`src/rtl/serial_add_pkg.sv`:
```
// Shared definitions for the bit-serial adder controller.
package serial_add_pkg;

    localparam int DEFAULT_WIDTH = 8;

    typedef enum logic [1:0] {
        ST_IDLE = 2'd0,
        ST_RUN  = 2'd1,
        ST_DONE = 2'd2
    } state_t;

endpackage

```
`src/rtl/serial_add_ctrl_adder.sv`:
```
// One-bit full-adder cell; the only arithmetic element of the serial adder.
module Adder (
    input  logic A,
    input  logic B,
    input  logic Ci,
    output logic S,
    output logic Co
);

    assign S  = A ^ B ^ Ci;
    assign Co = (A & B) | (Ci & (A ^ B));

endmodule

```
`src/rtl/serial_add_ctrl.sv`:
```
// Bit-serial adder: one full-adder cell, LSB first, one bit per clock,
// with valid/ready handshakes on operands and result.
module serial_add_ctrl
    import serial_add_pkg::*;
#(
    parameter int WIDTH = DEFAULT_WIDTH
) (
    input  logic             clk,
    input  logic             rst_n,
    input  logic             in_valid,
    output logic             in_ready,
    input  logic [WIDTH-1:0] a,
    input  logic [WIDTH-1:0] b,
    input  logic             ci,
    output logic             out_valid,
    input  logic             out_ready,
    output logic [WIDTH-1:0] sum,
    output logic             co,
    output logic             busy,
    input  logic             clear
);

    localparam int             CNT_W    = $clog2(WIDTH + 1);
    localparam logic [CNT_W-1:0] CNT_LAST = CNT_W'(WIDTH - 1);

    state_t           r_state;
    logic [CNT_W-1:0] r_cnt;
    logic [WIDTH-1:0] r_a_sh;
    logic [WIDTH-1:0] r_b_sh;
    logic [WIDTH-1:0] r_s_sh;
    logic             r_carry;
    logic [WIDTH-1:0] r_sum;
    logic             r_co;
    logic             r_out_valid;
    logic             r_busy;

    logic             w_s;
    logic             w_co;
    logic [WIDTH-1:0] w_s_next;

    Adder u_adder (
        .A  (r_a_sh[0]),
        .B  (r_b_sh[0]),
        .Ci (r_carry),
        .S  (w_s),
        .Co (w_co)
    );

    // NOTE: shift-then-overwrite-MSB keeps this legal for WIDTH=1, where a
    // part-select s_sh[WIDTH-1:1] would be reversed; default assigned first so no latch.
    always_comb begin
        w_s_next            = r_s_sh >> 1;
        w_s_next[WIDTH-1]   = w_s;
    end

    // NOTE: all state is updated with non-blocking assignments so every
    // register samples pre-edge values, exactly like the flops it models.
    always_ff @(posedge clk or negedge rst_n) begin
        if (!rst_n) begin
            r_state     <= ST_IDLE;
            r_cnt       <= '0;
            r_a_sh      <= '0;
            r_b_sh      <= '0;
            r_s_sh      <= '0;
            r_carry     <= 1'b0;
            r_sum       <= '0;
            r_co        <= 1'b0;
            r_out_valid <= 1'b0;
            r_busy      <= 1'b0;
        end else if (clear) begin
            // Abort wins over every handshake; the last result stays visible.
            r_state     <= ST_IDLE;
            r_cnt       <= '0;
            r_out_valid <= 1'b0;
            r_busy      <= 1'b0;
        end else begin
            case (r_state)
                ST_IDLE: begin
                    if (in_valid) begin
                        r_a_sh  <= a;
                        r_b_sh  <= b;
                        r_carry <= ci;
                        r_cnt   <= '0;
                        r_busy  <= 1'b1;
                        r_state <= ST_RUN;
                    end
                end
                ST_RUN: begin
                    r_a_sh  <= r_a_sh >> 1;
                    r_b_sh  <= r_b_sh >> 1;
                    r_s_sh  <= w_s_next;
                    r_carry <= w_co;
                    r_cnt   <= r_cnt + 1'b1;
                    if (r_cnt == CNT_LAST) begin
                        r_sum       <= w_s_next;
                        r_co        <= w_co;
                        r_out_valid <= 1'b1;
                        r_state     <= ST_DONE;
                    end
                end
                ST_DONE: begin
                    if (out_ready) begin
                        r_out_valid <= 1'b0;
                        r_busy      <= 1'b0;
                        r_state     <= ST_IDLE;
                    end
                end
                default: begin
                    r_out_valid <= 1'b0;
                    r_busy      <= 1'b0;
                    r_state     <= ST_IDLE;
                end
            endcase
        end
    end

    assign in_ready  = (r_state == ST_IDLE);
    assign out_valid = r_out_valid;
    assign busy      = r_busy;
    assign sum       = r_sum;
    assign co        = r_co;

endmodule

```
`config.mk`:
```
export PLATFORM = ihp-sg13g2
export DESIGN_NAME = serial_add_ctrl
export DESIGN_NICKNAME = d
export VERILOG_FILES = /design/src/rtl/serial_add_pkg.sv /design/src/rtl/serial_add_ctrl_adder.sv /design/src/rtl/serial_add_ctrl.sv
export SDC_FILE = /design/constraint.sdc
export NUM_CORES = 1
export LEC_CHECK = 0
export BUFFER_PORTS_ARGS = -buffer_cell sg13g2_buf_2
export CORE_ASPECT_RATIO = 1.4
export CORE_UTILIZATION = 58
export CTS_BUF_LIST = sg13g2_buf_8
export CTS_CLUSTER_DIAMETER = 150
export CTS_CLUSTER_SIZE = 6
export DETAILED_ROUTE_END_ITERATION = 10
export MAX_ROUTING_LAYER = Metal4
export PLACE_DENSITY = 0.84
export SLEW_MARGIN = 25
export SYNTH_ARGS = -nofsm -noshare
export SYNTH_HDL_FRONTEND = slang
export SYNTH_HIERARCHICAL = 1
export SYNTH_SLANG_ARGS = --single-unit
```
`constraint.sdc`:
```
create_clock -name clk -period 1.4 [get_ports clk]
set_input_delay 0.28 -clock clk [delete_from_list [all_inputs] [get_ports clk]]
set_output_delay 0.28 -clock clk [all_outputs]
set_load 0.02 [all_outputs]
```
`ihp-sg13g2_excerpts/config.mk`:
```
# Excerpt of ihp-sg13g2/config.mk
# A value set with ?= is a default, which the design's own settings replace.
export DONT_USE_CELLS += \
sg13g2_lgcp_1 \
sg13g2_sighold \
sg13g2_slgcp_1 \
sg13g2_dfrbp_2
export MIN_ROUTING_LAYER    ?= Metal2
export MAX_ROUTING_LAYER    ?= Metal5
```
`ihp-sg13g2_excerpts/tech.lef`:
```
# Excerpt of ihp-sg13g2/lef/sg13g2_tech.lef
LAYER Metal1
  TYPE ROUTING ;
  DIRECTION HORIZONTAL ;
  PITCH 0.42 ;
  WIDTH 0.16 ;
END Metal1
LAYER Metal2
  TYPE ROUTING ;
  DIRECTION VERTICAL ;
  PITCH 0.48 ;
  WIDTH 0.20 ;
END Metal2
LAYER Metal3
  TYPE ROUTING ;
  DIRECTION HORIZONTAL ;
  PITCH 0.42 ;
  WIDTH 0.20 ;
END Metal3
LAYER Metal4
  TYPE ROUTING ;
  DIRECTION VERTICAL ;
  PITCH 0.48 ;
  WIDTH 0.20 ;
END Metal4
LAYER Metal5
  TYPE ROUTING ;
  DIRECTION HORIZONTAL ;
  PITCH 0.42 ;
  WIDTH 0.20 ;
END Metal5
# Excerpt of ihp-sg13g2/lef/sg13g2_stdcell.lef
SITE CoreSite
  CLASS CORE ;
  SIZE 0.48 BY 3.78 ;
END CoreSite
```
`ihp-sg13g2_excerpts/setRC.tcl`:
```
# Excerpt of ihp-sg13g2/setRC.tcl
# Resistance in kohm and capacitance in pF, per um of wire. Final timing uses extracted values instead.
set_layer_rc -layer Metal2 -resistance 2.53519E-03 -capacitance 1.69121E-04
set_layer_rc -layer Metal3 -resistance 1.54329E-03 -capacitance 1.82832E-04
set_layer_rc -layer Metal4 -resistance 6.31424E-04 -capacitance 1.66454E-04
set_layer_rc -layer Metal5 -resistance 6.84051E-04 -capacitance 8.57431E-05
set_wire_rc -signal -resistance 2.07259E-03 -capacitance 1.73072E-04
set_wire_rc -clock -resistance 2.48603E-03 -capacitance 1.44812E-04
```
`ihp-sg13g2_excerpts/cells.lib`:
```
/* Excerpt of the cell library that the flow read, with its values unchanged. It holds, for a
   selection of cell families, the type with the most instances after synthesis (run 1). It also
   covers part of the worst setup path after layout (run 1). Delay tables are given for some arcs of
   that path, cut to the rows and columns near its slews and loads. Where several tables fit an
   arc's edges, the slowest sets its delay; tables that set no delay on this path are left out.
   Further tables are examples, with their first few index points only. Everything else is left out.
   */
/* ihp-sg13g2/lib/sg13g2_stdcell_typ_1p20V_25C.lib */
library (sg13g2_stdcell_typ_1p20V_25C) {
  delay_model : table_lookup;
  capacitive_load_unit (1,pf);
  leakage_power_unit : "1pW";
  time_unit : "1ns";
  voltage_unit : "1V";
  nom_temperature : 25;
  nom_voltage : 1.2;
  operating_conditions (sg13g2_stdcell_typ_1p20V_25C) {
    process : 1;
    temperature : 25;
    voltage : 1.2;
  }
  lu_table_template (TIMING_DELAY_7x7ds1) {
    variable_1 : input_net_transition;
    variable_2 : total_output_net_capacitance;
  }
  power_lut_template (passive_POWER_7x1ds1) {
    variable_1 : input_transition_time;
  }
  cell (sg13g2_a21oi_1) {
    area : 9.072;
    cell_leakage_power : 114.477;
    pin (Y) {
      direction : "output";
      function : "!((A1*A2)+B1)";
    }
    pin (A1) {
      direction : "input";
      capacitance : 0.00301392;
      rise_capacitance : 0.00298592;
      fall_capacitance : 0.00304192;
    }
    pin (A2) {
      direction : "input";
      capacitance : 0.00304949;
      rise_capacitance : 0.00309582;
      fall_capacitance : 0.00300316;
    }
    pin (B1) {
      direction : "input";
      capacitance : 0.00287829;
      rise_capacitance : 0.0029488;
      fall_capacitance : 0.00280779;
    }
  }
  cell (sg13g2_buf_1) {
    area : 7.2576;
    pin (X) {
      direction : "output";
      function : "A";
      timing () {
        related_pin : "A";
        timing_sense : positive_unate;
        timing_type : combinational;
        cell_rise (TIMING_DELAY_7x7ds1) {
          index_1 ("0.0186, 0.0966, 0.174, 0.3294");
          index_2 ("0.039, 0.0648");
          values ( \
            "0.158891, 0.230819", \
            "0.192875, 0.26469", \
            "0.214343, 0.286279", \
            "0.246186, 0.317797" \
          );
        }
      }
    }
    pin (A) {
      direction : "input";
      capacitance : 0.00226339;
      rise_capacitance : 0.00229273;
      fall_capacitance : 0.00223405;
    }
  }
  cell (sg13g2_dfrbpq_1) {
    area : 48.9888;
    cell_leakage_power : 510.516;
    pin (Q) {
      direction : "output";
      function : "IQ";
      timing () {
        related_pin : "CLK";
        timing_sense : non_unate;
        timing_type : rising_edge;
        cell_fall (TIMING_DELAY_7x7ds1) {
          index_1 ("0.0186, 0.0966, 0.174");
          index_2 ("0.001, 0.0234, 0.039, 0.0648");
          values ( \
            "0.154285, 0.209118, 0.243731, 0.300859", \
            "0.191894, 0.246853, 0.281603, 0.338701", \
            "0.217177, 0.272107, 0.306819, 0.363899" \
          );
        }
      }
    }
    pin (CLK) {
      direction : "input";
      capacitance : 0.00276968;
      rise_capacitance : 0.00296935;
      fall_capacitance : 0.00253673;
      internal_power () {
        rise_power (passive_POWER_7x1ds1) {
          index_1 ("0.0186, 0.0966");
          values ( \
            "0.0110468, 0.0106605" \
          );
        }
      }
    }
    pin (D) {
      direction : "input";
      capacitance : 0.00141962;
      rise_capacitance : 0.00140953;
      fall_capacitance : 0.00142972;
    }
    pin (RESET_B) {
      direction : "input";
      capacitance : 0.00508666;
      rise_capacitance : 0.00509659;
      fall_capacitance : 0.00507838;
    }
    ff (IQ,IQN) {
      clear : "RESET_B'";
      clocked_on : "CLK";
      next_state : "D";
    }
  }
  cell (sg13g2_mux2_1) {
    area : 18.144;
    cell_leakage_power : 246.339;
    pin (X) {
      direction : "output";
      function : "(!S*A0)+(S*A1)";
      timing () {
        related_pin : "A1";
        timing_sense : positive_unate;
        timing_type : combinational;
        cell_fall (TIMING_DELAY_7x7ds1) {
          index_1 ("0.0186, 0.0966");
          index_2 ("0.001, 0.0234");
          values ( \
            "0.0969935, 0.171768", \
            "0.128675, 0.204437" \
          );
        }
      }
      timing () {
        related_pin : "S";
        timing_sense : negative_unate;
        timing_type : combinational;
        when : "(A0 * !A1)";
        cell_fall (TIMING_DELAY_7x7ds1) {
          index_1 ("0.0966, 0.174, 0.3294");
          index_2 ("0.001, 0.0234");
          values ( \
            "0.171992, 0.237997", \
            "0.193266, 0.259153", \
            "0.223782, 0.289763" \
          );
        }
      }
    }
    pin (A0) {
      direction : "input";
      capacitance : 0.00278055;
      rise_capacitance : 0.00282301;
      fall_capacitance : 0.00273808;
    }
    pin (A1) {
      direction : "input";
      capacitance : 0.00288461;
      rise_capacitance : 0.0029269;
      fall_capacitance : 0.00284232;
    }
    pin (S) {
      direction : "input";
      capacitance : 0.00505031;
      rise_capacitance : 0.00509659;
      fall_capacitance : 0.00500403;
    }
  }
  cell (sg13g2_nand2b_1) {
    area : 9.072;
    pin (Y) {
      direction : "output";
      function : "!(!A_N*B)";
      timing () {
        related_pin : "B";
        timing_sense : negative_unate;
        timing_type : combinational;
        cell_rise (TIMING_DELAY_7x7ds1) {
          index_1 ("0.0966, 0.174, 0.3294");
          index_2 ("0.001, 0.0234");
          values ( \
            "0.0523392, 0.133828", \
            "0.0661732, 0.168479", \
            "0.0846568, 0.222798" \
          );
        }
      }
    }
    pin (A_N) {
      direction : "input";
      capacitance : 0.00224218;
      rise_capacitance : 0.0022721;
      fall_capacitance : 0.00221226;
    }
    pin (B) {
      direction : "input";
      capacitance : 0.00302537;
      rise_capacitance : 0.00314371;
      fall_capacitance : 0.00290704;
    }
  }
  cell (sg13g2_nor2b_1) {
    area : 9.072;
    cell_leakage_power : 130.258;
    pin (Y) {
      direction : "output";
      function : "!(A+!B_N)";
    }
    pin (A) {
      direction : "input";
      capacitance : 0.00292348;
      rise_capacitance : 0.00299738;
      fall_capacitance : 0.00284958;
    }
    pin (B_N) {
      direction : "input";
      capacitance : 0.00226593;
      rise_capacitance : 0.00229613;
      fall_capacitance : 0.00223574;
    }
  }
  cell (sg13g2_o21ai_1) {
    area : 9.072;
    cell_leakage_power : 126.64;
    pin (Y) {
      direction : "output";
      function : "!((A1+A2)*B1)";
    }
    pin (A1) {
      direction : "input";
      capacitance : 0.00337155;
      rise_capacitance : 0.00346418;
      fall_capacitance : 0.00327892;
    }
    pin (A2) {
      direction : "input";
      capacitance : 0.0033406;
      rise_capacitance : 0.00352754;
      fall_capacitance : 0.00315366;
    }
    pin (B1) {
      direction : "input";
      capacitance : 0.00320963;
      rise_capacitance : 0.00329962;
      fall_capacitance : 0.00311964;
    }
  }
}
```
* Use of the excerpt's cells after synthesis (run 1)
Instances and area:
- mux2_1 | count 48, area 870.9 um2
- dfrbpq_1 | count 41, area 2008.5 um2
- o21ai_1 | count 7, area 63.5 um2
- nor2b_1 | count 6, area 54.4 um2
- a21oi_1 | count 5, area 45.4 um2
- nand2b_1 | count 2, area 18.1 um2
- other types (17) | count 34, area 379.1 um2
- all cells | count 143, area 3440.0 um2

* Worst setup path after layout (run 1), arc by arc
With extracted wires. A load is pins plus wire; the timer also models wire resistance, so a delay can differ from the table's value at that load.
Launch: kind flip-flop to flip-flop, launch clock arrival 0.1675 ns
Arcs:
- dfrbpq_1 | pins CLK to Q, edge in and out rise to fall, wire delay to the input 0.0000 ns, input transition 0.0275 ns, fanout 8, load 0.0362 pF, cell delay 0.2415 ns
- nand2b_1 | pins B to Y, edge in and out fall to rise, wire delay to the input 0.0005 ns, input transition 0.1160 ns, fanout 2, load 0.0061 pF, cell delay 0.0756 ns
- buf_1 | pins A to X, edge in and out rise to rise, wire delay to the input 0.0000 ns, input transition 0.0559 ns, fanout 8, load 0.0459 pF, cell delay 0.1939 ns
- buf_1 | pins A to X, edge in and out rise to rise, wire delay to the input 0.0008 ns, input transition 0.1917 ns, fanout 8, load 0.0491 pF, cell delay 0.2456 ns
- mux2_1 | pins S to X, edge in and out rise to fall, wire delay to the input 0.0008 ns, input transition 0.2050 ns, fanout 1, load 0.0074 pF, cell delay 0.2180 ns
- mux2_1 | pins A1 to X, edge in and out fall to fall, wire delay to the input 0.0001 ns, input transition 0.0460 ns, fanout 1, load 0.0034 pF, cell delay 0.1161 ns
End of the path: arrival 1.2605 ns, required time 1.4498 ns, path slack 0.1892 ns

==> results.md, run 1 <==
* Max-fanout violation count at 0
* Commonest non-fill, non-tap cell in the layout: mux2_1
* Commonest cells after routing, fill and taps aside: mux2_1 (48), dfrbpq_1 (41), buf_2 (36)
* Status: complete, no violations
* Critical path type: reg2reg
* Detailed-route via count at 1,231
* Cell row count at 23
* Synth area leader: dfrbpq_1
* DRC at 0
* Inserted Diodes at 0
* CP endpoint kind: flip-flop
* DIE HEIGHT at 126 um
* Yosys cell types at 23
* Setup crit start: r_state[0]
* GRT Resource Usage Total at 8.91%
* NetSw at 507 uW
* RSZ-0062 raised after global routing: false
* Pleak at 0.131 uW
* Compound-cell area share of the yosys netlist at 3.80%
* Crit Path Max Fanout at 8
* Worst r2r src: r_state[0]
* Largest net degree at the start of global routing at 9
* Number of fill cells at 249
* Mux contribution to synthesized area at 25.3%
* Clock share of power at 25.9%
* Fin crit share at 86.5%
* Critical Path RT at 1450 ps
* Synth warn at 4
* CTS root buf: buf_8
* Clock sink total at 41
* Full die area at 12,600 um^2
* Worst hold path type: reg2reg
* # Max-Cap Violations at 0
* Share of cells above drive strength 1 at 25.0%
* Internal reg-to-reg setup slack at 190 ps
* Cells after Synth at 143
* Well Taps at 0
* PwrDens at 762 nW/um^2
* R2r endpoint: r_a_sh[3]
* Worst EP arrival at 1260 ps
* FF-to-FF path depth at 5
* First-pass GRT wire length at 8650 um
* Seq/Total Area, Yosys at 58.4%
* Final Hold Fails at 0
* Worst skew pair latency at 170 ps
* Syn-to-layout area delta at 16.4%
* Post-Syn Area at 3440 um^2
* WHS Endpoint: r_a_sh[1]
* Die width at 100 um
* Detail Route Antenna Nets at 0
* Port-buffer cells at 33
* Vias in the first global route at 1,321
* Core area at 5630 um^2
* Maximum vdd drop at 4100 uV
* Final worst path period need at 1210 ps
* Drt pass-1 iters at 4
* Antenna violations before repair at 0
* Area share of xor/xnor cells in the synthesized design at 1.27%
* Overflow after GRT at 0
* Syn Nets at 165
* Slew Viols, Final at 0
* Initial Utilization at 61.1%
* TNS Setup at 0 ps
* Setup repair bufs after CTS at 0
* TritonCTS clock tree: built
* Largest family of logic cells by synthesized area: multiplexers
* Routed wire per std cell at 26.7 um
* CTS Buffer Depth at 2
* Hpwl dp at 4230 um
* Fmax at 826 MHz
* Fraction of the mapped netlist area in simple logic gates at 7.17%
* Synth top area share at 58.4%
* WHS Path Cells at 1
* H-tree depth at 3
* Worst-path clk slew at 30 ps
* Drt via density at 6.16
* Fin Clk Skew at 2.60 ps
* #FFs+latches synth at 41
* Internal Power at 2550 uW
* WL final at 5340 um
* Mean post-synth cell area at 24.1 um^2
* IO Count at 34
* CTS resizes at 0
* Slew headroom at 87.2%
* Routability congestion estimate at 0.631
* CTS buffer count at 9
* Finished Cell Area at 4000 um^2
* Switch share at 16.6%
* Reg power frac at 64.3%
* Combinational share of power at 9.8%
* Setup violation total in the final timing report at 0
* Least-Margin Pin Slew at 320 ps
* Placed cell area at 3750 um^2
* Worst hold path startpoint: r_a_sh[1]
* FF+latch area at 2010 um^2
* Number of hold buffers added after CTS at 0
* CP Launch Type: flip-flop
* DRT iter0 DRCs at 79
* Largest cells by area after synthesis: dfrbpq_1 (58%), mux2_1 (25%), buf_8 (2.1%)
* Area of the multi-input gates at 1290 um^2
* Nets at 217
[registers in the layout, summed over array words and instances (netlist names)]
name,count
r_s_sh,7
r_state,2
busy,1
r_a_sh,8
r_b_sh,8
r_carry,1
r_cnt,4
co,1
out_valid,1
sum,8
[stage by stage]
stage | worst slack [ps] | cells | total power, uW | utilization, % | hold slack, ps
2_1_floorplan | 462 | 143 | 2170 | - | 299
3_3_place_gp | 241 | 184 | 2250 | 66.6 | 297
3_5_place_dp | 207 | 184 | 2280 | 66.6 | 312
4_1_cts | 199 | 200 | 3070 | 71.1 | 320
5_1_grt | 111 | 200 | 3160 | 71.1 | 327
6_report | 189 | 200 | 3050 | 71.1 | 317
[power groups by stage]
stage / Clock, uW / Combinational [uW] / Sequential [uW]
finish: 792 / 299 / 1960
global route: 855 / 324 / 1980
CTS: 806 / 301 / 1960
detailed placement: 0 / 300 / 1980
global placement: 0 / 287 / 1970
floorplan: 0 / 232 / 1940
[area by class of cell]
type / instances / area share (%)
Multi-Input combinational cell: 92 / 32.3
Inverter: 3 / 0.408
Timing Repair Buffer: 48 / 10.9
Clock buffer: 9 / 5.30
Sequential cell: 41 / 50.2
Clock inverter: 7 / 0.952
[metal layers]
layer	vias to the layer above	wire length, um	GRT usage [%]
Metal1	654	-	-
Metal2	546	3080	17.9
Metal3	31	2040	8.87
Metal4	0	219	0
Metal5	-	0	-
[how the worst max path moves through the flow]
stage	endpoint	slack, ps
after floorplan	co	460
after global placement	r_b_sh[2]	240
after detailed placement	r_a_sh[3]	210
after CTS	r_a_sh[3]	200
after global routing	r_a_sh[3]	110
final	r_a_sh[3]	190
[cells in the mapped netlist]
master and instances:
a21oi_1 5, a22oi_1 2, and2_1 2, buf_2 1, buf_4 3, buf_8 3, dfrbpq_1 41, inv_1 3
mux2_1 48, nand2_1 2, nand2_2 1, nand2b_1 2, nand3_1 2, nand4_1 1, nor2_1 6, nor2_2 1
nor2b_1 6, nor3_1 2, o21ai_1 7, or3_2 1, or4_1 1, xnor2_1 2, xor2_1 1
[critical path: stages, from the launching register on]
cell      delay, ps
dfrbpq_1        240
nand2b_1         80
buf_1           190
buf_1           250
mux2_1          220
mux2_1          120
[logic make-up (layout without fill, tap and decap cells)]
family          after synthesis  after routing
compound gates               14             14
mux                          48             48
buf+inv                      10             67
xor+xnor                      3              3
flops                        41             41
simple gates                 27             27
Power figures use the tool's default switching activity.
==> run 2, diff against run 1 <==
- CTS_CLUSTER_DIAMETER: 150 -> not set
- RECOVER_POWER: not set -> 50
==> results.md, run 2 (synthesis gave the netlist of run 1 again) <==
* Routed wire per std cell at 26.6 um
* Worst hold path type: reg2reg
* Drt via density at 6.16
* Well Taps at 0
* H-tree depth at 3
* Hpwl dp at 4230 um
* CTS resizes at 0
* Max-fanout violation count at 0
* CP bufs+invs at 2
* CP peak stage delay at 240 ps
* Port-buffer cells at 33
* Maximum vdd drop at 4090 uV
* TNS Setup at 0 ps
* CP endpoint kind: flip-flop
* Setup crit start: r_state[0]
* Status: complete, no violations
* Placed cell area at 3750 um^2
* Drt pass-1 iters at 4
* Overflow after GRT at 0
* Crit. path cell count at 5
* First-pass GRT wire length at 8650 um
* Post-layout util at 70.7%
* Inserted Diodes at 0
* Setup ws final at 198 ps
* Internal reg-to-reg setup slack at 200 ps
* Critical Path RT at 1450 ps
* # Max-Cap Violations at 0
* Syn-to-layout area delta at 15.8%
* Largest net degree at the start of global routing at 9
* FF-to-FF path depth at 5
* Cell row count at 23
* Worst EP arrival at 1250 ps
* Least-Margin Pin Slew at 317 ps
* Finished Cell Area at 3980 um^2
* PwrDens at 767 nW/um^2
* Worst r2r src: r_state[0]
* Vias in the first global route at 1,321
* Slew Viols, Final at 0
* Initial Utilization at 61.1%
* CP Launch Type: flip-flop
* Nets at 217
* Worst path top cell family by delay: buffers and inverters
* Area of the multi-input gates at 1290 um^2
* DRC at 0
* Full die area at 12,600 um^2
* Setup violation total in the final timing report at 0
* TritonCTS clock tree: built
* FF+latch area at 2010 um^2
* Crit Path Max Fanout at 8
* Fin crit share at 85.9%
* Slew headroom at 87.3%
* Share of cells above drive strength 1 at 19.0%
* CTS root buf: buf_8
* Fmax at 832 MHz
* Fin Clk Skew at 2.57 ps
* Clock sink total at 41
* Number of fill cells at 256
* Die width at 100 um
* Final Hold Fails at 0
* Post-place setup slack at 207 ps
* Worst-path clk slew at 30 ps
* Critical Path End: r_a_sh[3]
* Setup repair bufs after CTS at 0
* Routability congestion estimate at 0.631
* Number of hold buffers added after CTS at 0
* Detail Route Antenna Nets at 0
* R2r endpoint: r_a_sh[3]
* Worst skew pair latency at 170 ps
* Core area at 5630 um^2
* CTS buffer count at 9
* Antenna violations before repair at 0
* WL final at 5320 um
* CTS Buffer Depth at 2
* RSZ-0062 raised after global routing: false
* Critical path type: reg2reg
* Commonest non-fill, non-tap cell in the layout: mux2_1
* DIE HEIGHT at 126 um
* Pleak at 0.131 uW
* Commonest cells after routing, fill and taps aside: mux2_1 (48), dfrbpq_1 (41), buf_2 (24)
* Detailed-route via count at 1,231
* IO Count at 34
* Critical Path, Cell by Cell: nand2b_1 > buf_1 > buf_1 > mux2_1 > mux2_1
* Final worst path period need at 1200 ps
* Worst path slowest cell: dfrbpq_1
* DRT iter0 DRCs at 76
* GRT Resource Usage Total at 8.91%
-- run 2: cell count changes in the layout (fill, tap and decap cells not counted) --
cell	delta
buf_1	+12
buf_2	-12
-- run 2: final cells by class --
cell class                      instances  share of cell area (%)
Sequential cell                        41                    50.4
Multi-Input combinational cell         92                    32.4
Timing Repair Buffer                   48                    10.4
Clock buffer                            9                    5.33
Clock inverter                          7                   0.957
Inverter                                3                   0.410
-- run 2: worst min-delay path by stage --
stage | startpoint | endpoint | slack, ps | depth (start not counted)
6_report | sum[4] | sum[4] | 320 | 1
5_1_grt | r_s_sh[1] | r_s_sh[1] | 330 | 1
4_1_cts | r_a_sh[1] | r_a_sh[1] | 320 | 1
3_5_place_dp | r_s_sh[1] | r_s_sh[1] | 310 | 1
3_3_place_gp | out_valid | out_valid | 300 | 2
2_1_floorplan | r_a_sh[4] | r_a_sh[4] | 300 | 1
-- run 2: through the flow --
| stage | cells | hold slack [ps] | total power (uW) |
|---|---|---|---|
| after floorplan | 143 | 299 | 2170 |
| after CTS | 200 | 320 | 3070 |
| after global placement | 184 | 297 | 2250 |
| after global routing | 200 | 327 | 3160 |
| after detailed placement | 184 | 312 | 2280 |
| final | 200 | 316 | 3050 |
-- run 2: routing by layer --
layer	up-vias	global-route usage [%]	wire length (um)
Metal1	653	-	-
Metal2	546	17.9	3100
Metal3	32	8.87	2000
Metal4	0	0	221
Metal5	-	-	0
-- run 2: power breakdown --
part	internal (uW)	switching [uW]	total, uW
Sequential	1860	97.3	1960
Combinational	193	105	298
Clock	487	307	793
Total	2540	509	3050
==> run 3, diff against run 2 <==
- BUFFER_PORTS_ARGS: -buffer_cell sg13g2_buf_2 -> -buffer_cell sg13g2_buf_4
==> results.md, run 3 (synthesis gave the netlist of run 1 again) <==
* Hpwl dp at 4110 um
* Hold WS at 310 ps
* Antenna violations before repair at 0
* Slew Viols, Final at 0
* Well Taps at 0
* Worst skew pair latency at 170 ps
* Largest net degree at the start of global routing at 9
* Port-buffer cells at 33
* Drt via density at 6.12
* Setup repair bufs after CTS at 0
* CTS Buffer Depth at 2
* First-pass GRT wire length at 8420 um
* Vias in the first global route at 1,285
* Drt pass-1 iters at 4
* Nets at 217
* Share of cells above drive strength 1 at 20.0%
* FF-to-FF path depth at 5
* RSZ-0062 raised after global routing: false
* Metal3 Use GR at 8.75%
* Internal reg-to-reg setup slack at 180 ps
* DRC at 0
* Detail Route Antenna Nets at 0
* Least-Margin Pin Slew at 282 ps
* Worst path slowest cell: buf_1
* Slew headroom at 88.7%
* Status: complete, no violations
* Worst r2r src: r_state[0]
* WL final at 5250 um
* Inserted Diodes at 0
* DRT iter0 DRCs at 28
* Worst path top cell family by delay: buffers and inverters
* Initial Utilization at 61.1%
* Internal Power at 2550 uW
* Routed wire per std cell at 26.3 um
* Setup violation total in the final timing report at 0
* Commonest cells after routing, fill and taps aside: mux2_1 (48), dfrbpq_1 (41), buf_4 (26)
* Max-fanout violation count at 0
* Switch share at 16.5%
* CP endpoint kind: flip-flop
* Fmax at 819 MHz
* # Max-Cap Violations at 0
* Critical path type: reg2reg
* Cell row count at 23
* Core area at 5630 um^2
* Maximum vdd drop at 3190 uV
* WHS Endpoint: busy
* H-tree depth at 3
* Critical Path RT at 1450 ps
* Routability congestion estimate at 0.631
* Worst-path clk slew at 30 ps
* CP peak stage delay at 260 ps
* Full die area at 12,600 um^2
* Number of fill cells at 242
* Worst EP arrival at 1270 ps
* Final worst path period need at 1220 ps
* CTS root buf: buf_8
* CTS resizes at 0
* Clock sink total at 41
* Fin Clk Skew at 2.28 ps
* CP bufs+invs at 2
* Overflow after GRT at 0
* TNS Setup at 0 ps
* Combinational share of power at 10.0%
* CTS buffer count at 9
* WHS Path Cells at 2
* Fin crit share at 87.2%
* NetSw at 504 uW
* Die width at 100 um
* Commonest non-fill, non-tap cell in the layout: mux2_1
* Pleak at 0.127 uW
* Worst hold path startpoint: busy
* Worst hold path type: reg2reg
* Syn-to-layout area delta at 19.4%
* IO Count at 34
* Final Hold Fails at 0
* CP Launch Type: flip-flop
* DIE HEIGHT at 126 um
* TritonCTS clock tree: built
* GRT Resource Usage Total at 8.73%
* Metal4 Resource Use GR at 0.263%
* R2r endpoint: r_a_sh[4]
* Clock share of power at 25.8%
* Routing usage on Metal2 at 17.2%
* Reg power frac at 64.2%
* Number of hold buffers added after CTS at 0
* Crit Path Max Fanout at 8
* Critical Path, Cell by Cell: nand2b_1 > buf_1 > buf_1 > mux2_1 > mux2_1
* Detailed-route via count at 1,223
* Most used routing layer: Metal2
* PwrDens at 744 nW/um^2
==> run 3: cell count changes in the layout (fill, tap and decap cells not counted) <==
cell	change
buf_1	-2
buf_8	-1
buf_4	+25
buf_2	-22
==> run 3: power by group through the flow <==
stage               sequential [uW]  combinational, uW  clock [uW]
floorplan                      1940                232           0
detailed placement             1980                310           0
finish                         1960                306         788
CTS                            1970                311         801
global placement               1970                298           0
global route                   1980                332         844
==> run 3: metrics by stage <==
stage / setup slack [ps] / total power, uW / area [um^2] / cells / utilization (%)
after floorplan: 462 / 2170 / 3440 / 143 / -
after global placement: 223 / 2270 / 3920 / 184 / 69.5
after detailed placement: 191 / 2290 / 3920 / 184 / 69.5
after CTS: 186 / 3080 / 4170 / 200 / 73.9
after global routing: 92.2 / 3160 / 4110 / 200 / 72.9
final: 179 / 3060 / 4110 / 200 / 72.9
==> run 3: area by class of cell <==
type	count	area [um^2]	share of cell area (%)
multi-input combinational	92	1290	31.4
timing repair buffer	48	541	13.2
clock inverter	7	38.1	0.928
clock buffer	9	212	5.17
sequential	41	2010	48.9
inverter	3	16.3	0.398
==> run 3: worst max-delay path by stage <==
stage,startpoint,cells past startpoint,slack (ps),end
floorplan,clear,4,460,co
global placement,in_valid,5,220,r_a_sh[7]
detailed placement,r_state[0],5,190,r_a_sh[6]
CTS,r_state[0],5,190,r_a_sh[5]
global route,r_state[0],5,90,r_a_sh[5]
finish,r_state[0],5,180,r_a_sh[4]
==> run 3: worst min-delay path: stages (launching register included) <==
cell and delay, ps:
dfrbpq_1 170, a22oi_1 60, nor2_1 40
==> run 3: layer usage <==
| metal | routed length (um) | part of all wire, % |
|---|---|---|
| Metal2 | 2950 | 56 |
| Metal3 | 2120 | 40 |
| Metal4 | 180 | 3.4 |
| Metal5 | 0 | 0 |
